This design was run with modified .lib files in place of the original ASAP7 PDK's. Gate delays, capacitances and power were changed (see the excerpt below), so these are not the results of the original ASAP7. The PDK's .lef, .gds and wire RC files are unchanged.

File: config.mk
export PLATFORM = asap7
export DESIGN_NAME = cipher_sched
export DESIGN_NICKNAME = d
export VERILOG_FILES = /design/src/rtl/cipher_pkg.sv /design/src/rtl/rr_pick.sv /design/src/rtl/cipher_sched.sv
export SDC_FILE = /design/constraint.sdc
export NUM_CORES = 1
export LEC_CHECK = 0
export BC_NLDM_LIB_FILES = /design/modified/asap7sc7p5t_AO_RVT_FF_nldm_211120.lib /design/modified/asap7sc7p5t_INVBUF_RVT_FF_nldm_220122.lib /design/modified/asap7sc7p5t_OA_RVT_FF_nldm_211120.lib /design/modified/asap7sc7p5t_SIMPLE_RVT_FF_nldm_211120.lib /design/modified/asap7sc7p5t_SEQ_RVT_FF_nldm_220123.lib
export BUFFER_PORTS_ARGS = -buffer_cell BUFx3_ASAP7_75t_R
export CORE_ASPECT_RATIO = 0.9
export CORE_MARGIN = 1
export CORE_UTILIZATION = 40
export CORNER = BC
export CTS_BUF_LIST = BUFx4_ASAP7_75t_R BUFx8_ASAP7_75t_R BUFx16f_ASAP7_75t_R
export DETAILED_ROUTE_END_ITERATION = 16
export GPL_TIMING_DRIVEN = 0
export HOLD_SLACK_MARGIN = 5.0
export PLACE_DENSITY_LB_ADDON = 0.1
export SYNTH_ARGS = -nofsm -noshare
export SYNTH_HDL_FRONTEND = slang
export SYNTH_SLANG_ARGS = --single-unit
export TNS_END_PERCENT = 50
File: constraint.sdc
# times in ps, capacitances in fF
create_clock -name clk -period 310 [get_ports clk]
set_clock_uncertainty 15 [all_clocks]
set_input_delay 31 -clock clk [delete_from_list [all_inputs] [get_ports clk]]
set_output_delay 31 -clock clk [all_outputs]
set_load 5 [all_outputs]
File: src/rtl/cipher_pkg.sv
`default_nettype none
// ============================================================================
// Module      : cipher_pkg
// Description : Shared types and constants for the cipher request scheduler:
//               the scheduler state encoding, datapath width and default
//               requester count.
// Revision    : 1.0 - initial release
// ============================================================================
package cipher_pkg;

  localparam int DATA_W       = 8;
  localparam int NREQ_DEFAULT = 4;

  typedef enum logic [2:0] {
    IDLE      = 3'd0,
    START     = 3'd1,
    WAIT_DONE = 3'd2,
    RELEASE   = 3'd3,
    RESP      = 3'd4
  } sched_state_t;

endpackage
`default_nettype wire

File: src/rtl/rr_pick.sv
`default_nettype none
// ============================================================================
// Module      : rr_pick
// Description : Combinational round-robin picker. Scans the request vector
//               starting at ptr, wrapping at NREQ, and returns the first set
//               request as a one-hot grant plus its binary index.
// Revision    : 1.0 - initial release
// ============================================================================
module rr_pick
  import cipher_pkg::*;
#(
  parameter int NREQ  = NREQ_DEFAULT,
  parameter int IDX_W = $clog2(NREQ)
) (
  input  logic [NREQ-1:0]  req,
  input  logic [IDX_W-1:0] ptr,
  output logic [NREQ-1:0]  grant,
  output logic [IDX_W-1:0] idx,
  output logic             any
);

  // Walk the requesters in priority order ptr, ptr+1, ... and keep the first hit.
  always_comb begin : p_pick
    int w_pos;
    grant = '0;
    idx   = '0;
    any   = 1'b0;
    w_pos = 0;
    for (int k = 0; k < NREQ; k++) begin
      w_pos = int'(ptr) + k;
      if (w_pos >= NREQ) begin
        w_pos = w_pos - NREQ;
      end
      if (!any && req[w_pos]) begin
        any          = 1'b1;
        grant[w_pos] = 1'b1;
        idx          = IDX_W'(w_pos);
      end
    end
  end

endmodule
`default_nettype wire

File: src/rtl/cipher_sched.sv
`default_nettype none
// ============================================================================
// Module      : cipher_sched
// Description : Round-robin scheduler that hands one requester at a time to a
//               start/done handshaked cipher engine and returns the result on
//               a valid/ready response port.
//               Build option CIPHER_SCHED_TIMEOUT_EN: bounds the wait for
//               eng_done to TIMEOUT cycles and flags expiry on rsp_err.
// Revision    : 1.0 - initial release
// ============================================================================
module cipher_sched
  import cipher_pkg::*;
#(
  parameter int NREQ    = NREQ_DEFAULT,
  parameter int TIMEOUT = 32
) (
  input  logic                     clk,
  input  logic                     rst_n,
  input  logic [NREQ-1:0]          req_valid,
  output logic [NREQ-1:0]          req_ready,
  input  logic [NREQ*DATA_W-1:0]   req_key,
  input  logic [NREQ*DATA_W-1:0]   req_data,
  output logic                     rsp_valid,
  input  logic                     rsp_ready,
  output logic [$clog2(NREQ)-1:0]  rsp_id,
  output logic [DATA_W-1:0]        rsp_data,
  output logic                     rsp_err,
  output logic                     eng_start,
  output logic [DATA_W-1:0]        eng_key,
  output logic [DATA_W-1:0]        eng_plaintext,
  input  logic                     eng_done,
  input  logic [DATA_W-1:0]        eng_ciphertext,
  output logic                     busy
);

  localparam int c_IDX_W = $clog2(NREQ);

  sched_state_t        r_state;
  sched_state_t        w_state_nxt;
  logic [c_IDX_W-1:0]  r_ptr;
  logic [c_IDX_W-1:0]  r_id;
  logic [c_IDX_W-1:0]  w_idx;
  logic [NREQ-1:0]     w_grant;
  logic [NREQ-1:0]     w_req_ready;
  logic                w_any;
  logic                w_accept;
  logic                w_eng_start;
  logic                w_tmo_hit;
  logic [DATA_W-1:0]   r_key;
  logic [DATA_W-1:0]   r_pt;
  logic [DATA_W-1:0]   r_rsp_data;

  rr_pick #(
    .NREQ  (NREQ),
    .IDX_W (c_IDX_W)
  ) u_rr_pick (
    .req   (req_valid),
    .ptr   (r_ptr),
    .grant (w_grant),
    .idx   (w_idx),
    .any   (w_any)
  );

  // Scopes only an out-of-range TIMEOUT; legal values elaborate to nothing.
  generate
    if (TIMEOUT < 1) begin : g_timeout_range_bad
    end
  endgenerate

  assign w_accept = (r_state == IDLE) && w_any && rst_n;

  // State register.
  always_ff @(posedge clk or negedge rst_n) begin
    if (!rst_n) begin
      r_state <= IDLE;
    end else begin
      r_state <= w_state_nxt;
    end
  end

  // Next state plus the grant pulse and engine start level.
  always_comb begin
    w_state_nxt = r_state;
    w_req_ready = '0;
    w_eng_start = 1'b0;
    case (r_state)
      IDLE: begin
        if (w_accept) begin
          w_req_ready = w_grant;
          w_state_nxt = START;
        end
      end
      START: begin
        w_eng_start = 1'b1;
        w_state_nxt = WAIT_DONE;
      end
      WAIT_DONE: begin
        w_eng_start = 1'b1;
        if (eng_done || w_tmo_hit) begin
          w_state_nxt = RELEASE;
        end
      end
      RELEASE: begin
        // Wait for the engine to drop done so a stale level never leaks
        // into the next transaction.
        if (!eng_done) begin
          w_state_nxt = RESP;
        end
      end
      RESP: begin
        if (rsp_ready) begin
          w_state_nxt = IDLE;
        end
      end
      default: w_state_nxt = IDLE;
    endcase
  end

  // Capture the granted payload and index; advance the pointer on handshake.
  always_ff @(posedge clk or negedge rst_n) begin
    if (!rst_n) begin
      r_key <= '0;
      r_pt  <= '0;
      r_id  <= '0;
      r_ptr <= '0;
    end else begin
      if (w_accept) begin
        r_key <= req_key[int'(w_idx)*DATA_W +: DATA_W];
        r_pt  <= req_data[int'(w_idx)*DATA_W +: DATA_W];
        r_id  <= w_idx;
      end
      if ((r_state == RESP) && rsp_ready) begin
        r_ptr <= (r_id == c_IDX_W'(NREQ - 1)) ? '0 : r_id + 1'b1;
      end
    end
  end

`ifdef CIPHER_SCHED_TIMEOUT_EN
  localparam int c_TMO_W = $clog2(TIMEOUT + 1);

  logic [c_TMO_W-1:0] r_tmo_cnt;
  logic               r_err;

  assign w_tmo_hit = (r_state == WAIT_DONE) && !eng_done &&
                     (r_tmo_cnt == c_TMO_W'(TIMEOUT - 1));

  // Count WAIT_DONE cycles; START clears it so every wait starts from zero.
  always_ff @(posedge clk or negedge rst_n) begin
    if (!rst_n) begin
      r_tmo_cnt <= '0;
    end else if (r_state == START) begin
      r_tmo_cnt <= '0;
    end else if (r_state == WAIT_DONE) begin
      r_tmo_cnt <= r_tmo_cnt + 1'b1;
    end
  end

  // Latch the engine result, or an empty result plus error on expiry.
  always_ff @(posedge clk or negedge rst_n) begin
    if (!rst_n) begin
      r_rsp_data <= '0;
      r_err      <= 1'b0;
    end else if ((r_state == WAIT_DONE) && eng_done) begin
      r_rsp_data <= eng_ciphertext;
      r_err      <= 1'b0;
    end else if (w_tmo_hit) begin
      r_rsp_data <= '0;
      r_err      <= 1'b1;
    end
  end

  assign rsp_err = r_err;
`else
  assign w_tmo_hit = 1'b0;

  // Latch the engine result when it reports done.
  always_ff @(posedge clk or negedge rst_n) begin
    if (!rst_n) begin
      r_rsp_data <= '0;
    end else if ((r_state == WAIT_DONE) && eng_done) begin
      r_rsp_data <= eng_ciphertext;
    end
  end

  assign rsp_err = 1'b0;
`endif

  assign req_ready     = w_req_ready;
  assign rsp_valid     = (r_state == RESP);
  assign rsp_id        = r_id;
  assign rsp_data      = r_rsp_data;
  assign eng_start     = w_eng_start;
  assign eng_key       = r_key;
  assign eng_plaintext = r_pt;
  assign busy          = (r_state != IDLE);

endmodule
`default_nettype wire

File: asap7_excerpts/config.mk
# Excerpt of asap7/config.mk
# A value set with ?= is a default, which the design's own settings replace.
export DONT_USE_CELLS          = *x1p*_ASAP7* *xp*_ASAP7*
export DONT_USE_CELLS          += SDF* ICG*
export IO_PLACER_H             ?= M4
export IO_PLACER_V             ?= M5
export MIN_ROUTING_LAYER       ?= M2
export MIN_CLK_ROUTING_LAYER   ?= M4
export MAX_ROUTING_LAYER       ?= M7
File: asap7_excerpts/tech.lef
# Excerpt of asap7/lef/asap7_tech_1x_201209.lef
LAYER M1
  TYPE ROUTING ;
  DIRECTION VERTICAL ;
  PITCH 0.036 ;
  WIDTH 0.018 ;
END M1
LAYER M2
  TYPE ROUTING ;
  DIRECTION HORIZONTAL ;
  WIDTH 0.018 ;
  PITCH 0.045 0.036 ;
END M2
LAYER M3
  TYPE ROUTING ;
  DIRECTION VERTICAL ;
  PITCH 0.036 ;
  WIDTH 0.018 ;
END M3
LAYER M4
  TYPE ROUTING ;
  DIRECTION HORIZONTAL ;
  PITCH 0.048 ;
  WIDTH 0.024 ;
END M4
LAYER M5
  TYPE ROUTING ;
  DIRECTION VERTICAL ;
  PITCH 0.048 ;
  WIDTH 0.024 ;
END M5
LAYER M6
  TYPE ROUTING ;
  DIRECTION HORIZONTAL ;
  PITCH 0.064 ;
  WIDTH 0.032 ;
END M6
LAYER M7
  TYPE ROUTING ;
  DIRECTION VERTICAL ;
  PITCH 0.064 ;
  WIDTH 0.032 ;
  TYPE ROUTING ;
  DIRECTION VERTICAL ;
END M7
# Excerpt of asap7/lef/asap7sc7p5t_28_R_1x_220121a.lef
SITE asap7sc7p5t
  CLASS CORE ;
  SIZE 0.054 BY 0.270 ;
END asap7sc7p5t
File: asap7_excerpts/setRC.tcl
# Excerpt of asap7/setRC.tcl
# kohm/um and fF/um, for estimates until the routed wires are extracted.
set_layer_rc -layer M2 -resistance 4.62311E-02 -capacitance 1.84542E-01
set_layer_rc -layer M3 -resistance 3.63251E-02 -capacitance 1.53955E-01
set_layer_rc -layer M4 -resistance 2.03083E-02 -capacitance 1.89434E-01
set_layer_rc -layer M5 -resistance 1.93005E-02 -capacitance 1.71593E-01
set_layer_rc -layer M6 -resistance 1.18619E-02 -capacitance 1.76146E-01
set_layer_rc -layer M7 -resistance 1.25311E-02 -capacitance 1.47030E-01
set_wire_rc -signal -resistance 3.23151E-02 -capacitance 1.73323E-01
set_wire_rc -clock -resistance 5.13971E-02 -capacitance 1.44549E-01
File: asap7_excerpts/modified/cells.lib
/* modified .lib: these are not the original PDK's values */
/* An excerpt, not the whole library; the values are the modified ones that the flow read. Cells:
   for some kinds of gate, the type with the most instances after synthesis of run 1. It also covers
   part of the worst setup path after synthesis of run 1. Delay tables are given for some arcs of
   that path, cut to the rows and columns near its slews and loads. Of an arc's conditions, only
   those that set its delay on the path are kept. Further tables are examples, with their first few
   index points only. Units and nominal conditions, the same in each file, are given once.
   Everything else is left out. */
/* /design/modified/asap7sc7p5t_AO_RVT_FF_nldm_211120.lib (modified) */
library (asap7sc7p5t_AO_RVT_FF_nldm_211120) {
  delay_model : table_lookup;
  capacitive_load_unit (1,ff);
  leakage_power_unit : "1pW";
  time_unit : "1ps";
  voltage_unit : "1V";
  nom_voltage : 0.77;
  lu_table_template (delay_template_7x7_x1) {
    variable_1 : input_net_transition;
    variable_2 : total_output_net_capacitance;
  }
  power_lut_template (power_template_7x7_x1) {
    variable_1 : input_transition_time;
    variable_2 : total_output_net_capacitance;
  }
  cell (AO21x1_ASAP7_75t_R) {
    area : 0.08748;
    leakage_power () {
      value : 95.1375;
    }
    pin (Y) {
      direction : output;
      function : "(A1 * A2) + (B)";
      internal_power () {
        related_pin : "B";
        when : "(!A1 * !A2)";
        rise_power (power_template_7x7_x1) {
          index_1 ("5, 10");
          index_2 ("0.72, 1.44, 2.88");
          values ( \
            "0.0747378, 0.0782538, 0.081303", \
            "0.0711492, 0.0740424, 0.0771984" \
          );
        }
      }
    }
    pin (A1) {
      direction : input;
      capacitance : 0.669609;
    }
    pin (A2) {
      direction : input;
      capacitance : 0.684907;
    }
    pin (B) {
      direction : input;
      capacitance : 0.68522;
    }
  }
  cell (AO221x1_ASAP7_75t_R) {
    area : 0.1458;
    pin (Y) {
      direction : output;
      function : "(A1 * A2) + (B1 * B2) + (C)";
      timing () {
        related_pin : "C";
        timing_sense : positive_unate;
        timing_type : combinational;
        when : "(A1 * !A2 * !B1 * !B2)";
        cell_rise (delay_template_7x7_x1) {
          index_1 ("5, 10");
          index_2 ("0.72, 1.44, 2.88");
          values ( \
            "12.4022, 14.4634, 18.1648", \
            "13.9028, 15.9603, 19.661" \
          );
        }
      }
    }
    pin (A1) {
      direction : input;
      capacitance : 0.56635;
    }
    pin (A2) {
      direction : input;
      capacitance : 0.529429;
    }
    pin (B1) {
      direction : input;
      capacitance : 0.61607;
    }
    pin (B2) {
      direction : input;
      capacitance : 0.580593;
    }
    pin (C) {
      direction : input;
      capacitance : 0.577165;
    }
  }
}
/* /design/modified/asap7sc7p5t_INVBUF_RVT_FF_nldm_220122.lib (modified) */
library (asap7sc7p5t_INVBUF_RVT_FF_nldm_211120) {
  lu_table_template (delay_template_7x7_x1) {
    variable_1 : input_net_transition;
    variable_2 : total_output_net_capacitance;
  }
  cell (BUFx2_ASAP7_75t_R) {
    area : 0.0729;
    leakage_power () {
      value : 90.4577;
    }
    pin (Y) {
      direction : output;
      function : "A";
      timing () {
        related_pin : "A";
        timing_sense : positive_unate;
        timing_type : combinational;
        cell_rise (delay_template_7x7_x1) {
          index_1 ("5, 10, 20");
          index_2 ("2.88, 5.76, 11.52");
          values ( \
            "13.4798, 17.1297, 24.0361", \
            "14.8469, 18.4991, 25.4042", \
            "17.2662, 20.9091, 27.8133" \
          );
        }
      }
    }
    pin (A) {
      direction : input;
      capacitance : 0.600124;
    }
  }
  cell (INVx1_ASAP7_75t_R) {
    area : 0.04374;
    leakage_power () {
      value : 36.204;
    }
    pin (Y) {
      direction : output;
      function : "!A";
      timing () {
        related_pin : "A";
        timing_sense : negative_unate;
        timing_type : combinational;
        cell_rise (delay_template_7x7_x1) {
          index_1 ("5, 10, 20");
          index_2 ("0.72, 1.44, 2.88");
          values ( \
            "5.97175, 8.24243, 12.6888", \
            "7.67116, 10.176, 14.6023", \
            "10.0762, 13.4033, 18.6462" \
          );
        }
      }
    }
    pin (A) {
      direction : input;
      capacitance : 0.540136;
    }
  }
}
/* /design/modified/asap7sc7p5t_OA_RVT_FF_nldm_211120.lib (modified) */
library (asap7sc7p5t_OA_RVT_FF_nldm_211120) {
  lu_table_template (delay_template_7x7_x1) {
    variable_1 : input_net_transition;
    variable_2 : total_output_net_capacitance;
  }
  cell (OA21x2_ASAP7_75t_R) {
    area : 0.10206;
    leakage_power () {
      value : 89.9787;
    }
    pin (Y) {
      direction : output;
      function : "(A1 * B) + (A2 * B)";
      timing () {
        related_pin : "A1";
        timing_sense : positive_unate;
        timing_type : combinational;
        cell_rise (delay_template_7x7_x1) {
          index_1 ("5, 10");
          index_2 ("1.44, 2.88, 5.76");
          values ( \
            "25.5638, 29.6999, 36.7849", \
            "27.9525, 32.0896, 39.169" \
          );
        }
      }
    }
    pin (A1) {
      direction : input;
      capacitance : 0.568888;
    }
    pin (A2) {
      direction : input;
      capacitance : 0.596611;
    }
    pin (B) {
      direction : input;
      capacitance : 0.585415;
    }
  }
}
/* /design/modified/asap7sc7p5t_SIMPLE_RVT_FF_nldm_211120.lib (modified) */
library (asap7sc7p5t_SIMPLE_RVT_FF_nldm_250407) {
  lu_table_template (delay_template_7x7) {
    variable_1 : input_net_transition;
    variable_2 : total_output_net_capacitance;
  }
  power_lut_template (power_template_7x7) {
    variable_1 : input_transition_time;
    variable_2 : total_output_net_capacitance;
  }
  cell (AND2x2_ASAP7_75t_R) {
    area : 0.08748;
    cell_leakage_power : 70.3699;
    leakage_power () {
      value : 70.3699;
    }
    pin (Y) {
      direction : output;
      function : "(A * B)";
      timing () {
        related_pin : "A";
        timing_sense : positive_unate;
        timing_type : combinational;
        cell_rise (delay_template_7x7) {
          index_1 ("10, 20, 40");
          index_2 ("1.44, 2.88");
          values ( \
            "26.8979, 31.2113", \
            "29.9015, 34.2378", \
            "34.2215, 38.6434" \
          );
        }
      }
      internal_power () {
        related_pin : "B";
        rise_power (power_template_7x7) {
          index_1 ("5, 10");
          index_2 ("1.44, 2.88");
          values ( \
            "0.485078, 0.501277", \
            "0.477743, 0.491902" \
          );
        }
      }
    }
    pin (A) {
      direction : input;
      capacitance : 0.463732;
    }
    pin (B) {
      direction : input;
      capacitance : 0.473149;
    }
  }
  cell (AND3x1_ASAP7_75t_R) {
    area : 0.08748;
    pin (Y) {
      direction : output;
      function : "(A * B * C)";
      timing () {
        related_pin : "A";
        timing_sense : positive_unate;
        timing_type : combinational;
        cell_rise (delay_template_7x7) {
          index_1 ("40, 80");
          index_2 ("1.44, 2.88");
          values ( \
            "44.5325, 52.3962", \
            "52.8945, 60.6752" \
          );
        }
      }
      timing () {
        related_pin : "B";
        timing_sense : positive_unate;
        timing_type : combinational;
        cell_rise (delay_template_7x7) {
          index_1 ("10, 20, 40");
          index_2 ("0.72, 1.44");
          values ( \
            "30.476, 34.9428", \
            "33.6764, 38.168", \
            "38.3207, 42.9336" \
          );
        }
      }
    }
    pin (A) {
      direction : input;
      capacitance : 0.535724;
    }
    pin (B) {
      direction : input;
      capacitance : 0.502207;
    }
    pin (C) {
      direction : input;
      capacitance : 0.529242;
    }
  }
  cell (NAND2x1_ASAP7_75t_R) {
    area : 0.08748;
    cell_leakage_power : 49.6555;
    leakage_power () {
      value : 49.6555;
    }
    pin (Y) {
      direction : output;
      function : "(!A) + (!B)";
      timing () {
        related_pin : "A";
        timing_sense : negative_unate;
        timing_type : combinational;
        cell_rise (delay_template_7x7) {
          index_1 ("5, 10, 20");
          index_2 ("0.72, 1.44");
          values ( \
            "8.53043, 10.7329", \
            "10.3334, 12.549", \
            "13.5237, 16.16" \
          );
        }
      }
    }
    pin (A) {
      direction : input;
      capacitance : 0.841604;
    }
    pin (B) {
      direction : input;
      capacitance : 0.842829;
    }
  }
  cell (NOR2x1_ASAP7_75t_R) {
    area : 0.08748;
    cell_leakage_power : 38.0745;
    leakage_power () {
      value : 38.0745;
    }
    pin (Y) {
      direction : output;
      function : "(!A * !B)";
      timing () {
        related_pin : "A";
        timing_sense : negative_unate;
        timing_type : combinational;
        cell_rise (delay_template_7x7) {
          index_1 ("5, 10");
          index_2 ("0.72, 1.44, 2.88");
          values ( \
            "7.68816, 9.82867, 14.0152", \
            "9.06912, 11.278, 15.4855" \
          );
        }
      }
    }
    pin (A) {
      direction : input;
      capacitance : 0.936918;
    }
    pin (B) {
      direction : input;
      capacitance : 0.949603;
    }
  }
  cell (OR4x1_ASAP7_75t_R) {
    area : 0.10206;
    cell_leakage_power : 44.3886;
    leakage_power () {
      value : 44.3886;
    }
    pin (Y) {
      direction : output;
      function : "(A) + (B) + (C) + (D)";
      timing () {
        related_pin : "A";
        timing_sense : positive_unate;
        timing_type : combinational;
        cell_rise (delay_template_7x7) {
          index_1 ("5, 10");
          index_2 ("0.72, 1.44");
          values ( \
            "11.3781, 13.7274", \
            "13.0038, 15.3559" \
          );
        }
      }
    }
    pin (A) {
      direction : input;
      capacitance : 0.571529;
    }
    pin (B) {
      direction : input;
      capacitance : 0.533871;
    }
    pin (C) {
      direction : input;
      capacitance : 0.532731;
    }
    pin (D) {
      direction : input;
      capacitance : 0.548485;
    }
  }
  cell (TIEHIx1_ASAP7_75t_R) {
    area : 0.04374;
    cell_leakage_power : 0.536205;
    leakage_power () {
      value : 0.536205;
    }
    pin (H) {
      direction : output;
      function : "1";
    }
  }
  cell (XOR2x2_ASAP7_75t_R) {
    area : 0.16038;
    cell_leakage_power : 123.022;
    leakage_power () {
      value : 123.022;
    }
    pin (Y) {
      direction : output;
      function : "(A * !B) + (!A * B)";
      timing () {
        related_pin : "A";
        timing_sense : non_unate;
        timing_type : combinational;
        cell_rise (delay_template_7x7) {
          index_1 ("5, 10, 20");
          index_2 ("1.44, 2.88, 5.76");
          values ( \
            "38.0229, 42.2783, 49.5223", \
            "40.4381, 44.7003, 51.9429", \
            "44.6386, 48.9044, 56.1515" \
          );
        }
      }
    }
    pin (A) {
      direction : input;
      capacitance : 0.766786;
    }
    pin (B) {
      direction : input;
      capacitance : 0.83294;
    }
  }
}
/* /design/modified/asap7sc7p5t_SEQ_RVT_FF_nldm_220123.lib (modified) */
library (asap7sc7p5t_SEQ_RVT_FF_nldm_220123) {
  lu_table_template (delay_template_7x7) {
    variable_1 : input_net_transition;
    variable_2 : total_output_net_capacitance;
  }
  power_lut_template (passive_power_template_7x1) {
    variable_1 : input_transition_time;
  }
  cell (DFFASRHQNx1_ASAP7_75t_R) {
    area : 0.37908;
    leakage_power () {
      value : 114.403;
    }
    pin (QN) {
      direction : output;
      function : "IQN";
      timing () {
        related_pin : "CLK";
        timing_sense : non_unate;
        timing_type : rising_edge;
        cell_rise (delay_template_7x7) {
          index_1 ("5, 10, 20");
          index_2 ("2.88, 5.76");
          values ( \
            "55.5665, 67.1801", \
            "57.4001, 69.0113", \
            "60.6493, 72.2641" \
          );
        }
      }
    }
    pin (CLK) {
      direction : input;
      capacitance : 0.593719;
      internal_power () {
        when : "(!D * !RESETN * !SETN * !QN)";
        rise_power (passive_power_template_7x1) {
          index_1 ("5, 10");
          values ( \
            "0.24753, 0.243948" \
          );
        }
      }
    }
    pin (D) {
      direction : input;
      capacitance : 0.735646;
    }
    pin (RESETN) {
      direction : input;
      capacitance : 0.947433;
    }
    pin (SETN) {
      direction : input;
      capacitance : 1.37406;
    }
    ff (IQN,IQNN) {
      clear : "!SETN";
      clocked_on : "CLK";
      next_state : "!D";
      preset : "!RESETN";
    }
  }
}
(results with the modified .lib)
Use of the excerpt's cells after synthesis of run 1 --
Instances and area:
- AND2x2 | count 48, area of all instances 4.199 um^2
- AO21x1 | count 36, area of all instances 3.149 um^2
- INVx1 | count 33, area of all instances 1.443 um^2
- DFFASRHQNx1 | count 31, area of all instances 11.751 um^2
- AO221x1 | count 16, area of all instances 2.333 um^2
- NOR2x1 | count 15, area of all instances 1.312 um^2
- BUFx2 | count 15, area of all instances 1.094 um^2
- OA21x2 | count 11, area of all instances 1.123 um^2
- AND3x1 | count 8, area of all instances 0.700 um^2
- NAND2x1 | count 5, area of all instances 0.437 um^2
- OR4x1 | count 3, area of all instances 0.306 um^2
- XOR2x2 | count 2, area of all instances 0.321 um^2
- TIEHIx1 | count 1, area of all instances 0.044 um^2
- types not in the excerpt (12) | count 24, area of all instances 2.712 um^2
- all cells | count 248, area of all instances 30.924 um^2

Cell delays on the worst setup path before layout of run 1 --
OpenSTA, ideal clock, no wires.
Launch: kind flip-flop to flip-flop, clock arrival at the launching flip-flop 0.0 ps
Arc by arc:
- DFFASRHQNx1 | pins CLK -> QN, edge in and out rise -> rise, input slew 0.0 ps, fanout 7, load capacitance 4.63 fF, arc delay 60.8 ps, arrival at the output 60.8 ps
- AND3x1 | pins A -> Y, edge in and out rise -> rise, input slew 44.9 ps, fanout 3, load capacitance 1.88 fF, arc delay 48.0 ps, arrival at the output 108.8 ps
- AND3x1 | pins B -> Y, edge in and out rise -> rise, input slew 28.4 ps, fanout 2, load capacitance 1.06 fF, arc delay 37.8 ps, arrival at the output 146.6 ps
- BUFx2 | pins A -> Y, edge in and out rise -> rise, input slew 19.8 ps, fanout 10, load capacitance 6.76 fF, arc delay 22.1 ps, arrival at the output 168.6 ps
- AND2x2 | pins A -> Y, edge in and out rise -> rise, input slew 20.5 ps, fanout 2, load capacitance 1.20 fF, arc delay 29.3 ps, arrival at the output 197.9 ps
- BUFx2 | pins A -> Y, edge in and out rise -> rise, input slew 13.7 ps, fanout 10, load capacitance 5.58 fF, arc delay 19.2 ps, arrival at the output 217.1 ps
- AO32x1 | pins A3 -> Y, edge in and out rise -> rise, input slew 17.4 ps, fanout 1, load capacitance 0.57 fF, arc delay 16.8 ps, arrival at the output 233.8 ps
- AO221x1 | pins C -> Y, edge in and out rise -> rise, input slew 9.2 ps, fanout 1, load capacitance 0.74 fF, arc delay 13.7 ps, arrival at the output 247.5 ps
At the end point: data arrival time 247.5 ps, data required time 277.1 ps, slack 29.6 ps

(results with the modified .lib)
==> results by group, run 1 <==
Run status
  • Outcome: finished clean

Setup path
  • CP top delay family: simple AND/OR/NAND/NOR gates
  • Buf/Inv on CP: 2
  • Max stage delay on crit path: ~52 ps
  • R2R Setup Slk: roughly 25 ps
  • Slowest CP cell: DFFASRHQNx1
  • Critical path class: reg2out
  • CP cell instances: AND3x1 > AND3x1 > BUFx3 > AND4x1 > BUFx3
  • WP data arrival: 255 ps
  • Critical Path RT: 264 ps
  • Worst Setup Start Kind: flip-flop
  • Worst R2R End: eng_key[6]
  • Worst reg2reg path depth: 8
  • Worst r2r src: r_state[1]
  • Crit-path max FO: 10
  • Worst Setup End Kind: output pin

Route
  • DR iter-0 viols: 39
  • Remaining DRCs: 0
  • Average wire per standard cell: 1.70 µm
  • Via/cell ratio: 6.04
  • Antenna Nets Post-Route: 0
  • Via count: roughly 3,000
  • TritonRoute pass-1 iters: 4
  • Routed WL: 858 µm

Cells and area
  • Layout cell share with drive strength beyond 1: 56.0%
  • Syn-to-layout area delta: 55.2%
  • # diodes: 0
  • Non-filler cells, final: 505
  • Layout Utilization: between 60 and 70%
  • Final #Nets: 524

Timing
  • Final setup vio count: 0
  • Max-slew violations: 0
  • TNS Setup: 0 ps
  • Final Hold Viols: 0
  • WHS: 6.01 ps
  • Slew headroom: 63.1%
  • Minimum clock period: roughly 300 ps
  • Final Cycle Share: 97.1%
  • FMAX: 3320 MHz
  • Worst Max-Slew Pin Slew: 118 ps
  • RSZ-0062 raised after global routing: false

Floorplan
  • Die Ht: a little over 10 µm
  • Row count: 30
  • Core area: between 70 and 80 µm²
  • Initial core utilization: between 40% and 50%
  • Die area: 117 µm²
  • Ports: 114
  • Die X-Extent: 11.3 µm

Power and ir drop
  • Cell leakage power: 24.1 nW
  • Pwr per Cell Area: just under 20,000 nW/µm²
  • VDD IR-drop max: about 0.0043 V
  • Power consumption: approximately 0.95 mW

Global routing
  • First-pass GRT wire length: 1350 µm
  • Vias in the first global route: 2,977
  • Global route overflow: 0
  • Pin count of the biggest net entering global routing: 32
  • Global-route usage over all layers: under 10%

Synth
  • Area leader, netlist: DFFASRHQNx1
  • Gate Count Post-Synth: 248
  • Top cell type's share of synthesized area: between 30% and 40%
  • Cell with the most instances after synthesis: AND2x2
  • Seq/Total Area, Yosys: between 30% and 40%
  • Synth Warn #: 1
  • Synthesized area per cell: 0.125 µm²
  • Dominant synthesized flop cell: DFFASRHQNx1
  • Post-synth top cells: AND2x2, AO21x1, INVx1
  • Synth unique cells: 25
  • Synth top area cells: DFFASRHQNx1, AND2x2, AO21x1
  • Synthesis-stage register bit count: 31
  • Mapped cell area: just over 30 µm²
  • Async S/R FF share, synth: between 90% and 100%

Clocking
  • Reg clk slew, reported paths: between 10 and 15 ps
  • CTS H-tree depth: 2
  • CTS Buf Count: 5
  • Clock sinks: 31
  • Clock Tree Buf Depth: 2
  • Root Driver: BUFx4
  • CTS tree: done
  • Worst-skew pair later-pin latency: around 36 ps

Placement
  • Placed Instances: 450
  • Routability cong.: 0.540
  • Post-detail-place hpwl: 646 µm
  • PortBufs: 112

Hold path
  • Hold Crit Class: in2async

Flow run
  • Max-capacitance violation count: 0
registers in the layout (all words and copies together) (netlist names):
register,flops
rsp_data,8
eng_plaintext,8
r_ptr,2
eng_key,8
rsp_id,2
r_state,3
repair_timing:
item,in CTS,in global routing
resized for setup,0,1
endpoints found under the hold margin,55,0
setup buffers,3,0
pin swaps,0,2
hold buffers,44,0
setup endpoints to repair,3,1
area by class of cell:
| type | count | area [µm²] |
|---|---|---|
| fillers | 472 | 26.8 |
| well taps | 60 | 1.75 |
| repair buffers | 159 | 13.3 |
| inverters | 34 | 1.53 |
| flip-flops and latches | 31 | 11.8 |
| clock buffers | 6 | 0.612 |
| clock inverters | 2 | 0.117 |
| multi-input cells | 164 | 16.3 |
| plain buffers | 17 | 1.28 |
| tie cells | 32 | 1.40 |
power breakdown:
group / internal (mW) / leakage, nW / total, mW / switching, mW
clock network: 0.0298 / 0.547 / 0.0871 / 0.0574
logic: 0.253 / 21.5 / 0.643 / 0.389
registers: 0.186 / 2.12 / 0.220 / 0.0347
through the flow:
step	instance area, µm²	setup WS, ps
2_1_floorplan	32.2	29.6
3_3_place_gp	43.8	9.83
3_5_place_dp	43.8	9.03
4_1_cts	48.0	3.04
5_1_grt	48.0	1.49
6_report	48.0	9.08
layer usage:
layer  track usage, %  vias to the layer above  wire length [µm]
M7                  0                        -                 0
M6                  0                        0                 0
M3               16.9                      171               389
M2               19.6                     1608               318
M1                  -                     1198                 -
M4               3.85                       72                83
M5               4.68                        0                67
cell families after synthesis:
| family | after synthesis | share of synthesized area (%) |
|---|---|---|
| compound gates | 80 | 28.2 |
| flops | 31 | 38.0 |
| other cells | 2 | 0.283 |
| buf+inv | 51 | 9.05 |
| simple gates | 82 | 23.4 |
| xor+xnor | 2 | 1.04 |
how the worst max path moves through the flow:
stage	start	end	slack [ps]	depth (start not counted)
finish	r_state[1]	req_ready[3]	9	5
global route	r_state[1]	req_ready[3]	1	5
CTS	r_state[0]	req_ready[3]	3	5
global placement	r_state[0]	eng_key[6]	10	7
detailed placement	r_state[0]	eng_key[6]	9	7
floorplan	r_state[0]	eng_key[3]	30	7
tightest hold or removal path, cell delays in order:
cell and delay, ps:
BUFx2 9, BUFx3 11, BUFx2 39
cells in the final DEF (no fill, tap or decap), types with 2 or more instances in the layout:
master       instances
OAI21x1              4
OR4x1                3
XOR2x2               2
AND3x1               8
AND2x2              48
OA211x2              3
TIEHIx1             31
DFFASRHQNx1         31
INVx1               33
AO22x1               2
BUFx3              118
BUFx4                6
BUFx2               58
OA21x2              11
NAND2x1              5
OR3x1                2
AO221x1             16
NOR2x1              15
INVx2                2
AO21x1              36
AO32x1               5
No activity file was read; power rests on OpenSTA's default activity.
==> run 2, diff against run 1 <==
==> constraint.sdc (replaced) <==
# times in ps, capacitances in fF
create_clock -name clk -period 326 [get_ports clk]
set_clock_uncertainty 15 [all_clocks]
set_input_delay 32.6 -clock clk [delete_from_list [all_inputs] [get_ports clk]]
set_output_delay 32.6 -clock clk [all_outputs]
set_load 5 [all_outputs]
(results with the modified .lib)
==> run 2 against run 1 <==
Register-to-register slack improved by 2 ps. Total power fell by 4.7%. Clock power fell by 4.6%. Via count fell by 0.49%. Sequential power fell by 3%. Critical path type unchanged. Largest power group unchanged.
==> results by group, run 2 (same netlist as run 1, synthesis figures left out) <==
Route
  • Remaining DRCs: 0
  • Via/cell ratio: 6.02
  • Average wire per standard cell: around 1.7 µm
  • Antenna Nets Post-Route: 0
  • Routed WL: about 860 µm
  • Via count: 3,034
  • DR iter-0 viols: 45
  • DR WL M3: 389 µm
  • M4 WL: 83 µm
  • TritonRoute pass-1 iters: 4
  • M2 Wirelength: 317 µm

Clocking
  • Reg clk slew, reported paths: 15 ps
  • CTS H-tree depth: 2
  • CTS tree: done
  • Clock Tree Buf Depth: 2
  • Clock sinks: 31
  • CTS Buf Count: 5
  • Worst-skew pair later-pin latency: roughly 36 ps
  • Root Driver: BUFx4

Power and ir drop
  • Power consumption: just over 0.9 mW
  • Pwr per Cell Area: about 19,000 nW/µm²
  • Cell leakage power: 24.2 nW
  • VDD IR-drop max: 0.00439 V

Timing
  • Slew headroom: 61.9%
  • Final WS setup: 10.1 ps
  • WHS: approximately 5.2 ps
  • FMAX: 3170 MHz
  • Final setup vio count: 0
  • TNS Setup: 0 ps
  • Max-slew violations: 0
  • Minimum clock period: 316 ps
  • Final Cycle Share: 96.9%
  • Worst Max-Slew Pin Slew: between 100 and 150 ps
  • RSZ-0062 raised after global routing: false
  • Final Hold Viols: 0

Setup path
  • WP data arrival: ~270 ps
  • Crit-path max FO: 10
  • Most frequent CP cell: BUFx3
  • CP top delay family: simple AND/OR/NAND/NOR gates
  • Worst Setup Start Kind: flip-flop
  • Critical Path RT: 278 ps
  • Worst Setup End Kind: output pin
  • Slowest CP cell: DFFASRHQNx1
  • Buf/Inv on CP: 2
  • Max stage delay on crit path: 66 ps
  • Critical path class: reg2out
  • CP cell instances: AND3x4 > AND3x1 > BUFx3 > AND4x1 > BUFx3

Global routing
  • Global-route usage over all layers: 9.08%
  • Global route overflow: 0
  • First-pass GRT wire length: 1350 µm
  • Vias in the first global route: 2,960
  • Pin count of the biggest net entering global routing: 32

Floorplan
  • Die area: 117 µm²
  • Die Ht: 10.3 µm
  • Initial core utilization: roughly two fifths
  • Ports: 114
  • Core area: 74.8 µm²
  • Die X-Extent: 11.3 µm
  • Row count: 30

Placement
  • Post-detail-place hpwl: 646 µm
  • Pre-CTS setup slack: 25.0 ps
  • Placed Instances: 450
  • Routability cong.: 0.540
  • Cell Area, Placed: 43.8 µm²
  • PortBufs: 112

Cells and area
  • Fillcell total: 468
  • Layout cell share with drive strength beyond 1: 56.1%
  • FF/Latch Area: 11.8 µm²
  • Most common cell after layout, fill and taps aside: BUFx3
  • Layout Utilization: 64.2%
  • # diodes: 0
  • Syn-to-layout area delta: 55.4%
  • Commonest non-fill, non-tap cells in the layout: BUFx3, BUFx2, AND2x2
  • Non-filler cells, final: 504
  • Multi-input logic area: between 15 and 20 µm²
  • Post-route cell area: 48.0 µm²
  • Final #Nets: 523

Flow run
  • Max-capacitance violation count: 0

Run status
  • Outcome: finished clean

Hold path
  • Hold Crit Class: in2reg
==> run 2: cell count changes in the layout (fill, tap and decap cells not counted) <==
cell and delta:
AND3x1 -1, AND3x4 +1, BUFx2 -1
==> run 2: final cells by class <==
type | count | area share (%)
clock buffer | 6 | 1.27
tie | 32 | 2.91
multi-input combinational | 164 | 34.1
clock inverter | 2 | 0.243
timing repair buffer | 158 | 27.5
sequential | 31 | 24.5
buffer | 17 | 2.67
tap | 60 | 3.64
inverter | 34 | 3.19
==> run 2: worst min-delay path, delay by kind of cell <==
family,cells,cell delay (ps)
compound gates,2,30
buf+inv,1,9
==> run 2: worst paths after layout <==
check	from	to	slack [ps]	depth (start not counted)
setup reg to reg	r_state[1]	eng_key[6]	27	8
hold reg to reg	eng_plaintext[2]	eng_plaintext[2]	42	2
max in group asynchronous	rst_n	eng_key[3]	255	3
min in group asynchronous	rst_n	eng_plaintext[1]	6	3
setup / recovery	r_state[1]	req_ready[3]	10	5
hold / removal	req_data[23]	eng_plaintext[7]	5	3
==> run 2: timing repair <==
item,CTS,global route
gates resized for setup,0,2
pin swaps,0,2
hold endpoints to repair,55,0
endpoints found under the setup margin,3,1
setup buffers,2,1
hold buffers,43,0
==> run 2: layer usage <==
| metal | up-vias | part of all wire (%) | GRT usage, % |
|---|---|---|---|
| M5 | 0 | 7.9 | 4.68 |
| M3 | 169 | 45 | 16.8 |
| M1 | 1196 | - | - |
| M2 | 1597 | 37 | 19.5 |
| M7 | - | 0 | 0 |
| M6 | 0 | 0 | 0 |
| M4 | 72 | 9.7 | 3.85 |
==> run 2: power by group <==
group | internal, mW | leakage [nW] | switching (mW)
sequential | 0.177 | 2.12 | 0.0367
combinational | 0.242 | 21.5 | 0.367
clock | 0.0283 | 0.547 | 0.0548
total | 0.447 | 24.2 | 0.459
==> run 3, diff against run 2 <==
--- a/config.mk
+++ b/config.mk
@@ -7,7 +7,6 @@
 export LEC_CHECK = 0
 export BC_NLDM_LIB_FILES = /design/modified/asap7sc7p5t_AO_RVT_FF_nldm_211120.lib /design/modified/asap7sc7p5t_INVBUF_RVT_FF_nldm_220122.lib /design/modified/asap7sc7p5t_OA_RVT_FF_nldm_211120.lib /design/modified/asap7sc7p5t_SIMPLE_RVT_FF_nldm_211120.lib /design/modified/asap7sc7p5t_SEQ_RVT_FF_nldm_220123.lib
 export BUFFER_PORTS_ARGS = -buffer_cell BUFx3_ASAP7_75t_R
-export CORE_ASPECT_RATIO = 0.9
 export CORE_MARGIN = 1
 export CORE_UTILIZATION = 40
 export CORNER = BC
(results with the modified .lib)
==> run 3 against run 2 <==
Total power increased by 0.36%. Final area increased by 0.39%. Clock-buffer cell count decreased by 1. Non-clock buffer count increased by 1. Sequential share of layout area decreased by 0.096 points. Critical endpoint unchanged. Largest cell class unchanged. Highest routed layer unchanged.
==> results by group, run 3 (same netlist as run 1, synthesis figures left out) <==
Route
  • Remaining DRCs: 0
  • Antenna Nets Post-Route: 0
  • Average wire per standard cell: 1.66 µm
  • Via count: approximately 3,000
  • Via/cell ratio: 5.90
  • DR iter-0 viols: 34
  • TritonRoute pass-1 iters: 4
  • Routed WL: approximately 850 µm

Setup path
  • CP top delay family: simple AND/OR/NAND/NOR gates
  • Critical path class: reg2out
  • CP cell instances: AND3x4 > AND3x1 > BUFx2 > AND4x1 > BUFx3
  • Slowest CP cell: DFFASRHQNx1
  • Critical Path RT: approximately 280 ps
  • Max stage delay on crit path: 65 ps
  • Worst Setup End Kind: output pin
  • Buf/Inv on CP: 2
  • WP data arrival: around 270 ps
  • Worst Setup Start Kind: flip-flop
  • Crit-path max FO: 10

Power and ir drop
  • Pwr per Cell Area: roughly 19,000 nW/µm²
  • VDD IR-drop max: 0.00518 V
  • Power consumption: just over 0.9 mW
  • Cell leakage power: 24.2 nW

Floorplan
  • Ports: 114
  • Core area: 75.6 µm²
  • Die area: 116 µm²
  • Row count: 32
  • Die X-Extent: ~11 µm
  • Initial core utilization: about 41%
  • Die Ht: 10.8 µm

Timing
  • TNS Setup: 0 ps
  • Final setup vio count: 0
  • Final Hold Viols: 0
  • Final WS setup: slightly above 8 ps
  • RSZ-0062 raised after global routing: false
  • Slew headroom: 65.5%
  • Final Cycle Share: between 90% and 100%
  • Max-slew violations: 0
  • FMAX: 3150 MHz
  • Worst Max-Slew Pin Slew: 111 ps
  • Minimum clock period: about 320 ps

Hold path
  • Hold Crit Class: in2async

Placement
  • Routability cong.: 0.543
  • PortBufs: roughly 110
  • Pre-CTS setup slack: 27.7 ps
  • Post-detail-place hpwl: 624 µm

Clocking
  • Clock sinks: 31
  • Reg clk slew, reported paths: 16 ps
  • Root Driver: BUFx4
  • CTS tree: done
  • CTS Buf Count: 5
  • CTS H-tree depth: 2
  • Clock Tree Buf Depth: 2
  • Worst-skew pair later-pin latency: 36 ps

Global routing
  • Pin count of the biggest net entering global routing: 32
  • Vias in the first global route: 2,967
  • First-pass GRT wire length: 1340 µm
  • Global route overflow: 0
  • Global-route usage over all layers: 9.25%

Cells and area
  • Syn-to-layout area delta: 56.0%
  • Commonest non-fill, non-tap cells in the layout: BUFx3, BUFx2, AND2x2
  • Final #Nets: around 520
  • Layout cell share with drive strength beyond 1: 56.2%
  • Layout Utilization: 63.8%
  • # diodes: 0
  • Most common cell after layout, fill and taps aside: BUFx3

Flow run
  • Max-capacitance violation count: 0

Run status
  • Outcome: finished clean
run 3: cell count changes in the layout (fill, tap and decap cells not counted):
cell	before	now
BUFx2	57	59
BUFx4	6	5
INVx5	0	1
BUFx3	118	117
INVx2	2	1
INVx3	0	1
run 3: layout make-up:
cell class,count,area [µm²]
fill,475,27.4
timing repair buffer,159,13.3
buffer,17,1.27
clock inverter,3,0.233
clock buffer,5,0.510
tie,32,1.40
inverter,34,1.53
sequential,31,11.8
multi-input combinational,164,16.4
tap,64,1.87
run 3: tightest hold or removal path, cell delays in order:
cell and delay (ps):
BUFx2 9, BUFx3 11, BUFx2 41
run 3: worst paths after layout:
kind | start | endpoint | slack, ps | cells past startpoint
worst max-delay path | r_state[1] | req_ready[3] | 8 | 5
worst min-delay path | rst_n | eng_plaintext[3] | 6 | 3
worst max register to register | r_state[1] | eng_key[6] | 26 | 8
worst min register to register | eng_key[4] | eng_key[4] | 42 | 2
max in group asynchronous | rst_n | r_ptr[0] | 257 | 3
min in group clk | eng_ciphertext[7] | rsp_data[7] | 8 | 4
run 3: report_power, final:
part / total [mW] / internal [mW] / switching [mW] / leakage [nW]
clock network: 0.0852 / 0.0262 / 0.0590 / 0.577
logic: 0.611 / 0.243 / 0.368 / 21.5
registers: 0.212 / 0.177 / 0.0356 / 2.12
total: 0.909 / 0.446 / 0.463 / 24.2
run 3: what timing repair did:
action	in CTS	in global routing
pin swaps	1	0
setup buffers	1	2
setup endpoints to repair	1	3
gates resized for setup	0	1
endpoints found under the hold margin	55	0
hold buffers	44	0
run 3: through the flow:
stage	cell area [µm²]	hold slack [ps]	cells
CTS	47.9	7.25	507
finish	48.2	6.20	509
global route	48.2	7.56	509
global placement	43.9	20.5	454
floorplan	32.2	-2.68	278
detailed placement	43.9	20.5	454
run 3: per-layer routing:
layer	global-route usage [%]	vias to the layer above	wire, µm
M1	-	1198	-
M2	17.8	1546	297
M3	18.2	192	386
M4	4.85	65	96
M5	4.67	0	67
M6	0	0	0
M7	0	-	0
